`src/rtl/ts_cc_tracker.sv`:
```
`default_nettype none
// ============================================================================
// Module   : ts_cc_tracker
// Brief    : Per-channel continuity-counter check plus packet/CC-error stats.
// Revision : 1.0 - initial release
// ============================================================================
module ts_cc_tracker #(
   parameter int CNT_W = 16
) (
   input  logic             clk,
   input  logic             rst,
   input  logic             i_check,
   input  logic [1:0]       i_ch,
   input  logic             i_afc0,
   input  logic [3:0]       i_cc,
   input  logic [1:0]       i_sel,
   output logic             o_cc_err,
   output logic [CNT_W-1:0] o_pkt_cnt,
   output logic [CNT_W-1:0] o_cc_err_cnt
);

   logic [3:0]       r_seen;
   logic [3:0]       r_last_cc [4];
   logic             r_cc_err;
   logic             r_hit;
   logic [1:0]       r_hit_ch;
   logic [CNT_W-1:0] w_pkt_cnt [4];
   logic [CNT_W-1:0] w_cc_cnt  [4];
   logic [3:0]       w_prev_cc;
   logic [3:0]       w_exp_cc;
   logic             w_mismatch;

   // Adaptation-only packets repeat the previous CC.
   assign w_prev_cc  = r_last_cc[i_ch];
   assign w_exp_cc   = i_afc0 ? w_prev_cc + 4'd1 : w_prev_cc;
   assign w_mismatch = i_check && r_seen[i_ch] && (i_cc != w_exp_cc);

   always_ff @(posedge clk) begin
      if (rst) begin
         r_seen   <= '0;
         r_cc_err <= 1'b0;
         r_hit    <= 1'b0;
         r_hit_ch <= '0;
         for (int k = 0; k < 4; k++) r_last_cc[k] <= '0;
      end else begin
         r_cc_err <= w_mismatch;
         r_hit    <= i_check;
         r_hit_ch <= i_ch;
         if (i_check) begin
            r_seen[i_ch]    <= 1'b1;
            r_last_cc[i_ch] <= i_cc;
         end
      end
   end

   genvar gi;
   generate
      for (gi = 0; gi < 4; gi++) begin : g_ch
         localparam logic [1:0] c_ch = 2'(gi);
         logic [CNT_W-1:0] r_pkt_cnt;
         logic [CNT_W-1:0] r_cc_cnt;

         always_ff @(posedge clk) begin
            if (rst) begin
               r_pkt_cnt <= '0;
               r_cc_cnt  <= '0;
            end else if (r_hit && (r_hit_ch == c_ch)) begin
               if (r_pkt_cnt != '1) r_pkt_cnt <= r_pkt_cnt + CNT_W'(1);
               if (r_cc_err && (r_cc_cnt != '1)) r_cc_cnt <= r_cc_cnt + CNT_W'(1);
            end
         end

         assign w_pkt_cnt[gi] = r_pkt_cnt;
         assign w_cc_cnt[gi]  = r_cc_cnt;
      end
   endgenerate

   assign o_cc_err     = r_cc_err;
   assign o_pkt_cnt    = w_pkt_cnt[i_sel];
   assign o_cc_err_cnt = w_cc_cnt[i_sel];

endmodule
`default_nettype wire

```
`config.mk`:
```
export PLATFORM = ihp-sg13g2
export DESIGN_NAME = ts_cc_tracker
export DESIGN_NICKNAME = d
export VERILOG_FILES = /design/src/rtl/ts_cc_tracker.sv
export SDC_FILE = /design/constraint.sdc
export NUM_CORES = 1
export LEC_CHECK = 0
export BUFFER_PORTS_ARGS = -buffer_cell sg13g2_buf_2
export CORE_ASPECT_RATIO = 1.5
export CORE_MARGIN = 20
export CORE_UTILIZATION = 50
export CTS_CLUSTER_DIAMETER = 200
export CTS_CLUSTER_SIZE = 8
export DETAILED_ROUTE_END_ITERATION = 10
export PLACE_DENSITY = 0.77
export SLEW_MARGIN = 25
export SYNTH_ARGS = -nofsm -noshare
export SYNTH_HDL_FRONTEND = slang
export SYNTH_SLANG_ARGS = --single-unit
export TNS_END_PERCENT = 30
```
`constraint.sdc`:
```
create_clock -name clk -period 3.5 [get_ports clk]
set_input_delay 0.525 -clock clk [delete_from_list [all_inputs] [get_ports clk]]
set_output_delay 0.525 -clock clk [all_outputs]
set_load 0.01 [all_outputs]
```
==> results of run 1 <==
[Yosys cell counts (24+ instances only)]
library cell and instances:
nand4_1 38, nand2_1 40, nor2_1 90, a21oi_1 57
xnor2_1 40, inv_1 61, nand3_1 42, xor2_1 24
buf_1 64, nor3_1 43, or3_1 29, mux4_1 37
o21ai_1 47, dfrbpq_1 152
[logic make-up (layout without fill, tap and decap cells)]
kind of cell           Yosys count  count (layout)  synth area share
multiplexers                    53              53            0.1067
other                            1             152         0.0004555
flip-flops                     152             152            0.4673
XOR/XNOR                        64              64           0.05830
AND/OR/NAND/NOR                392             392            0.2371
AO/OA/AOI/OAI                  111             111           0.06502
buffers and inverters          140             206           0.06513
[cell type report]
cell class,count,area (µm²),share of cell area
clock buffers,49,1504,0.08090
clock inverters,8,43.55,0.002342
inverters,61,332.0,0.01786
multi-input cells,620,7443,0.4003
flip-flops and latches,152,7446,0.4005
tie cells,152,1103,0.05933
repair buffers,88,720.3,0.03874
[registers in the layout (all words and copies together) (netlist names)]
signal          flops
r_last_cc          16
g_ch.r_pkt_cnt     64
r_hit               1
o_cc_err            1
r_hit_ch            2
g_ch.r_cc_cnt      64
r_seen              4
[worst paths after layout]
| kind | startpoint | to | slack [ns] | depth (start not counted) |
|---|---|---|---|---|
| worst max-delay path | i_sel[1] | o_pkt_cnt[1] | 1.39 | 5 |
| worst min-delay path | r_seen[3] | r_seen[3] | 0.30 | 2 |
| worst max register to register | g_ch[3].r_pkt_cnt[1] | g_ch[3].r_pkt_cnt[9] | 1.81 | 5 |
| worst min register to register | r_seen[3] | r_seen[3] | 0.30 | 2 |
[where the power goes]
part           internal [mW]  switching (mW)
clock network           1.36           0.619
logic                 0.0686          0.0701
registers               2.37         0.00660
total                   3.80           0.696
[worst max-delay path, cell delays in order]
cell    delay, ns
buf_2        0.11
buf_1        0.33
buf_1        0.32
mux4_1       0.20
buf_2        0.10
[metrics by stage]
step           worst slack, ns  std cells  area (µm²)  hold slack, ns    util
2_1_floorplan            1.628       1064       17030          0.2700       -
3_3_place_gp             1.437       1073       17040          0.2806  0.5439
3_5_place_dp             1.386       1073       17040          0.2854  0.5439
4_1_cts                  1.381       1130       18590          0.2941  0.5933
5_1_grt                  1.319       1130       18590          0.3077  0.5933
6_report                 1.388       1130       18590          0.2982  0.5933
[routing by layer]
| layer | vias to the layer above | routed length [µm] | track usage | part of all wire |
|---|---|---|---|---|
| Metal1 | 3621 | - | - | - |
| Metal2 | 3161 | 16480 | 0.2281 | 0.58 |
| Metal3 | 169 | 10780 | 0.1065 | 0.38 |
| Metal4 | 0 | 1122 | 0.002061 | 0.040 |
| Metal5 | - | 0 | 0 | 0 |
==> metrics.txt, run 1 <==
outcome complete, but fails checks; failing checks max-fanout violations; Worst setup SP type input port; Worst EP required 2.97 ns; final wirelength 28380 µm; Die Height 258.6 µm; crit end category output port; average size of a mapped cell 17.45 µm²; core area 31340 µm²; Peak supply drop 6.364 mV; CTS max path bufs 3; Mapped Area 15930 µm²; Port Buffers 44; synth unique cells 36; WS Path Type in -> out; Tot Pwr 4.494 mW; antenna violations before repair 0; per-cell routed wire length 25.12 µm; Post-synth top flop dfrbpq_1; cells after synthesis 913; Seq/Total Area, Yosys 0.4673; Initial Util 0.5085; setup bufs post-CTS 0; ant diodes 0; most frequent cells in the layout dfrbpq_1 (152), tiehi (152), nor2_1 (90); worst-margin pin slew 0.5327 ns; Final Cycle Share 0.6035; routed vias 6951; CTS Root Cell buf_8; leak pwr 891.3 nW; CP arrival 1.59 ns; fillers 1619; DR iter-0 viols 305; top cells by area, synth dfrbpq_1 (47%), mux4_1 (8.8%), nor2_1 (4.1%); vias in the first global route 6878; Fin Setup TNS 0 ns; Final ANT Viol Nets 0; Pwr per Cell Area 241.7 nW/µm²; H-tree Lvls 5; critical-path maximum fanout 8; share of layout cells above drive strength 1 0.09292; Final #Nets 1136; Tmin final 2.112 ns; number of CTS-inserted buffers 49; gr usage total 0.08067; worst-skew pair later-pin latency 0.37 ns; HP Class reg -> reg; FF+latch count, synth 152; DRC 0; pin count of the biggest net entering global routing 17; GP Congestion 0.4838; post-DP HPWL 21200 µm; I/O pins 45; Setup Viol. Count Final 0; fmax 473.5 MHz; Max-Cap Viols 0; global-route wire length before repair 45220 µm; max-slew violations 0; Reg clk slew, reported paths 0.03 ns; hold_buf cts 0; FP Rows 57; Die X 185.8 µm; Synth area leader dfrbpq_1; # resized after CTS 0; Final Skew 0.006697 ns; final hold vios 0; Warnings, synthesis 1; Slew HR 0.7876; clock sinks 152; Area Growth Syn to Fin 16.68%; unrepaired setup endpoints after global routing no; die area 48040 µm²; length of the first detailed-routing pass in iterations 4; post-synth top area share 0.4673; max-fanout violation count 1; grt ovf 0; CTS tree built; Tapcells 0; Via-to-Cell Ratio 6.151
No activity file was read; power rests on OpenSTA's default activity.
==> run 2: changes to the inputs <==
ABC_AREA = 1   (was unset)
PLACE_DENSITY = 0.79   (was 0.77)
clock period = 1.9 ns   (was 3.5 ns; I/O delays follow)
==> run 2 against run 1 <==
Effect of this change: the run still ends with max-fanout violations unresolved; synthesized area up 2.6%; setup slack worse by 1.3 ns; clock power up 83%; core utilization up 2.7 points; critical path depth up 14; routed wire length up 11%; cell area up 6.0%; global-route usage up 0.70 points; register-to-register slack worse by 1.8 ns; critical endpoint is now g_ch[2].r_pkt_cnt[12]; largest power group unchanged.
==> metrics.txt, run 2 <==
Final #Nets 1480; max-slew violations 0; dpl ws 0.01783 ns; commonest non-fill, non-tap cell in the layout nand2_1; Warnings, synthesis 1; WL Metal4 1537 µm; GP Congestion 0.5098; Tmin final 1.856 ns; post-synthesis simple-gate area fraction 0.3014; Worst EP required 2.14 ns; crit end category flip-flop; area of the multi-input gates 7715 µm²; synth unique cells 31; die area 49070 µm²; Initial Util 0.5151; worst-skew pair later-pin latency 0.37 ns; CTS tree built; per-cell routed wire length 21.45 µm; DR iter-0 viols 566; Via-to-Cell Ratio 5.670; CP Buf/Inv Count 7; clock group share of total power 0.436; H-tree Lvls 5; share of layout cells above drive strength 1 0.1113; largest family of logic cells by synthesized area simple AND/OR/NAND/NOR gates; P_sw 1.350 mW; HP Class in -> reg; final core occ 0.6207; Metal3 usage 0.1146; Die Height 261.5 µm; final wirelength 31610 µm; hold_buf cts 0; fmax 538.8 MHz; Final ANT Viol Nets 0; leak pwr 842.5 nW; Post-synth top flop dfrbpq_1; mux contribution to synthesized area 0; PnR worst setup slack 0.04409 ns; Pwr per Cell Area 422.3 nW/µm²; Sw Share 0.1622; CTS max path bufs 3; XOR/XNOR Fraction of Synth Area 0.05060; pin count of the biggest net entering global routing 17; most used routing layer Metal2; Seq/Total Area, Yosys 0.4554; average size of a mapped cell 14.03 µm²; Slew HR 0.8744; most frequent cells after synthesis nand2_1 (207), dfrbpq_1 (152), nor2_1 (125); cells after synthesis 1166; Die X 187.7 µm; Global Route Metal2 Usage 0.2519; P_int 6.972 mW; critical-path maximum fanout 4; slowest CP cell dfrbpq_2; worst-margin pin slew 0.3149 ns; Synth area leader dfrbpq_1; Final Skew 0.006749 ns; post-synth top area share 0.4554; post-DP HPWL 24640 µm; Final Cycle Share 0.9768; Setup Viol. Count Final 0; CTS Root Cell buf_8; Mapped Area 16350 µm²; Port Buffers 44; number of CTS-inserted buffers 49; Max-Cap Viols 0; grt ovf 0; FP Rows 57; length of the first detailed-routing pass in iterations 5; Metal3 routed WL 11700 µm; routing usage on Metal4 0.0009091; ant diodes 0; I/O pins 45; Peak supply drop 6.105 mV; gr usage total 0.08765; Area Growth Syn to Fin 20.50%; Top Registers g_ch.r_cc_cnt x64, g_ch.r_pkt_cnt x64, r_last_cc x16; Reg clk slew, reported paths 0.03 ns; fillers 1689; most frequent CP cell buf_1; failing checks max-fanout violations; FF+latch count, synth 152; WL Metal2 18350 µm; vias in the first global route 8046; Tapcells 0; clock sinks 152; CP top delay family simple AND/OR/NAND/NOR gates; most frequent cells in the layout nand2_1 (204), tiehi (152), dfrbpq_1 (151); sequential power share 0.527; DRC 0; Worst setup SP type flip-flop; register area 7448 µm²; WS Path Type reg -> reg; max-fanout violation count 1; CP arrival 2.10 ns; most frequent cell after synthesis nand2_1; antenna violations before repair 0; top cells by area, synth dfrbpq_1 (46%), nand2_1 (9.2%), a21oi_1 (6.5%); unrepaired setup endpoints after global routing yes; slowest stage delay, CP 0.20 ns; routed vias 8357; global-route wire length before repair 50930 µm; critical-path cell list nand2_2 > nor2_2 > nand2_2 > nor2_2 > nand2_1 > nor2_2 > nand2_2 > nor2_2 > nand4_1 > buf_1 > buf_1 > buf_1 > buf_1 > buf_1 > buf_1 > buf_1 > nor2_1 > nor2_1 > nor2_1; worst hold margin 0.09668 ns; outcome complete, but fails checks; final hold vios 0; Compound-Gate Fraction of Synth Area 0.1189; power share of the combinational group 0.037; core area 31750 µm²
-- run 2: layout make-up --
type	count	share of cell area
Timing Repair Buffer	167	0.06638
Sequential cell	152	0.3780
Clock buffer	49	0.07633
Inverter	99	0.02965
Tie cell	152	0.05598
Clock inverter	8	0.002210
Multi-Input combinational cell	847	0.3915
-- run 2: logic make-up (layout without fill, tap and decap cells) --
family | Yosys count | after routing
other cells | 1 | 152
flops | 152 | 152
compound gates | 201 | 201
buf+inv | 166 | 323
simple gates | 589 | 589
xor+xnor | 57 | 57
-- run 2: path summary, 6_finish.rpt --
check,depth (start not counted),from,end,slack (ns)
worst max-delay path,19,g_ch[2].r_pkt_cnt[1],g_ch[2].r_pkt_cnt[12],0.04
worst min-delay path,3,i_cc[0],r_last_cc[3][0],0.1
worst max register to register,19,g_ch[2].r_pkt_cnt[1],g_ch[2].r_pkt_cnt[12],0.04
worst min register to register,2,r_last_cc[3][1],r_last_cc[3][1],0.29
-- run 2: per-layer routing --
metal	share of wire	vias up
Metal5	0.00070	-
Metal4	0.049	2
Metal3	0.37	263
Metal2	0.58	3667
Metal1	-	4425
-- run 2: worst register-to-register path: cells and delay by family (launching register included) --
kind / cells / stage delay [ns]
and+or+nand+nor: 12 / 1.02
buffers and inverters: 7 / 0.48
DFF: 1 / 0.20
-- run 2: repair_timing --
action	CTS	global route
pin swaps	0	2
setup buffers	1	10
cloned	0	0
endpoints found under the setup margin	5	23
resized for setup	0	7
-- run 2: per-stage QoR --
stage	std cells	instance area (µm²)	total power, mW	TNS, ns
2_1_floorplan	1317	17450	4.608	0
3_3_place_gp	1406	18060	4.716	0
3_5_place_dp	1406	18060	4.721	0
4_1_cts	1464	19610	8.348	0
5_1_grt	1474	19710	8.546	-0.3670
6_report	1474	19710	8.323	0
-- run 2: power groups by stage --
stage | sequential, mW | clock (mW) | combinational, mW
after floorplan | 4.42 | 0 | 0.190
after global placement | 4.42 | 0 | 0.294
after detailed placement | 4.42 | 0 | 0.299
after CTS | 4.39 | 3.66 | 0.301
after global routing | 4.39 | 3.81 | 0.346
final | 4.39 | 3.63 | 0.305
==> run 3: changes to the inputs <==
CORE_ASPECT_RATIO = 1.75   (was 1.5)
==> run 3 against run 2 <==
Effect of this change: the flow still finishes with violations (max-fanout violations); register-to-register slack improved by 0.05 ns; flip-flop and latch count unchanged; combinational power grew 2%; sequential power hardly changed; non-clock buffer count rose by 4; clock power barely moved; critical path depth grew 1; critical path type unchanged; largest power group unchanged; highest routed layer unchanged.
==> metrics.txt, run 3 (same netlist as run 2, synthesis figures left out) <==
core area 31950 µm²; final instance area 19790 µm²; sequential power share 0.525; Hold Startpoint rst; final hold vios 0; WL Metal2 19130 µm; unrepaired setup endpoints after global routing yes; DRC 0; Final ANT Viol Nets 0; Reg-to-Reg End g_ch[2].r_pkt_cnt[12]; power share of the combinational group 0.037; dpl ws 0.006317 ns; HP Class in -> reg; CP arrival 2.06 ns; PnR worst setup slack 0.08968 ns; Tot Pwr 8.351 mW; Worst Hold Depth 2; WHS Endpoint r_seen[3]; P_int 6.974 mW; leak pwr 844.2 nW; die area 49340 µm²; commonest non-fill, non-tap cell in the layout nand2_1; critical-path maximum fanout 3; DR iter-0 viols 539; FP Rows 62; Sw Share 0.1648; per-cell routed wire length 22.51 µm; global-route wire length before repair 51650 µm; grt ovf 0; Reg clk slew, reported paths 0.03 ns; R2R setup slack 0.09 ns; final core occ 0.6195; routed vias 8543; clock sinks 152; Via-to-Cell Ratio 5.780; P_sw 1.376 mW; CTS Root Cell buf_8; Setup Viol. Count Final 0; final wirelength 33270 µm; WS Path Type reg -> reg; Tmin final 1.810 ns; share of layout cells above drive strength 1 0.1191; Die Height 279.2 µm; fmax 552.4 MHz; H-tree Lvls 5; Final #Nets 1484; Die X 176.7 µm; WL Metal4 2166 µm; Worst setup SP type flip-flop; Post-Place Cells 1402; Worst R2R Start g_ch[2].r_pkt_cnt[0]; hold_buf cts 0; CTS tree built; gr usage total 0.09164; Port Buffers 44; Fin Setup TNS 0 ns; worst-margin pin slew 0.3760 ns; Top Registers g_ch.r_cc_cnt x64, g_ch.r_pkt_cnt x64, r_last_cc x16; Slew HR 0.8500; max-slew violations 0; worst hold margin 0.07433 ns; ant diodes 0; Final Skew 0.01316 ns; GP Congestion 0.5164; Max-Cap Viols 0; Metal3 routed WL 11960 µm; max-fanout violation count 1; CTS max path bufs 3; Post-Place Cell Area 18070 µm²; Peak supply drop 8.960 mV; failing checks max-fanout violations; outcome complete, but fails checks; reg2reg path depth 20; Tapcells 0; pin count of the biggest net entering global routing 17; vias in the first global route 7916; Worst EP required 2.15 ns; clock group share of total power 0.437; Pwr per Cell Area 422.0 nW/µm²; most frequent cells in the layout nand2_1 (203), tiehi (152), dfrbpq_1 (150); I/O pins 45; Area Growth Syn to Fin 21.03%; antenna violations before repair 0; Final Non-Filler Cells 1478; number of CTS-inserted buffers 49; post-DP HPWL 25760 µm; worst-skew pair later-pin latency 0.38 ns; Initial Util 0.5119; DR top layer Metal5; length of the first detailed-routing pass in iterations 5; Final Cycle Share 0.9528; crit end category flip-flop
==> run 3: per-layer routing <==
metal / track usage / up-vias
Metal4: 0.005819 / 2
Metal1: - / 4439
Metal5: 0 / -
Metal2: 0.2671 / 3809
Metal3: 0.1132 / 293
==> run 3: worst max path at each step <==
stage | start | to | slack [ns] | cells after the start
3_3_place_gp | g_ch[2].r_pkt_cnt[1] | g_ch[2].r_pkt_cnt[4] | 0.12 | 16
4_1_cts | g_ch[2].r_pkt_cnt[1] | g_ch[2].r_pkt_cnt[12] | 0.02 | 20
2_1_floorplan | g_ch[1].r_cc_cnt[1] | g_ch[1].r_cc_cnt[12] | 0.24 | 11
6_report | g_ch[2].r_pkt_cnt[0] | g_ch[2].r_pkt_cnt[12] | 0.09 | 20
5_1_grt | g_ch[2].r_pkt_cnt[0] | g_ch[2].r_pkt_cnt[12] | -0.08 | 20
3_5_place_dp | g_ch[2].r_pkt_cnt[1] | g_ch[2].r_pkt_cnt[5] | 0.006 | 16
==> run 3: final cells by class <==
type                    count  area [µm²]
multi-input cells         847        7722
tie cells                 152        1103
clock inverters             8       43.55
flip-flops and latches    152        7450
inverters                  99       586.1
clock buffers              49        1504
repair buffers            171        1383
fillers                  1727       12160
==> run 3: repair_timing <==
| action | 4_1_cts | 5_1_grt |
|---|---|---|
| setup buffers | 10 | 9 |
| resized for setup | 1 | 10 |
| setup endpoints to repair | 3 | 30 |
| hold endpoints to repair | 0 | 0 |
| pin swaps | 1 | 6 |
==> run 3: critical path: stages, from the launching register on <==
cell	delay, ns
dfrbpq_2	0.19
nand2_2	0.07
nor2_2	0.08
nand2_2	0.07
nor2_2	0.08
nand2_2	0.07
nor2_2	0.08
nand2_2	0.07
nor2_2	0.09
nand4_1	0.13
buf_1	0.10
buf_1	0.07
buf_1	0.07
buf_1	0.07
buf_1	0.07
buf_1	0.07
buf_2	0.08
buf_2	0.08
nor2_2	0.05
nor2_1	0.04
nor2_1	0.06
==> run 3: power groups by stage <==
stage	clock network (mW)	registers, mW	logic [mW]
6_report	3.65	4.39	0.312
5_1_grt	3.81	4.39	0.350
4_1_cts	3.67	4.39	0.306
3_5_place_dp	0	4.42	0.304
3_3_place_gp	0	4.42	0.299
2_1_floorplan	0	4.42	0.190
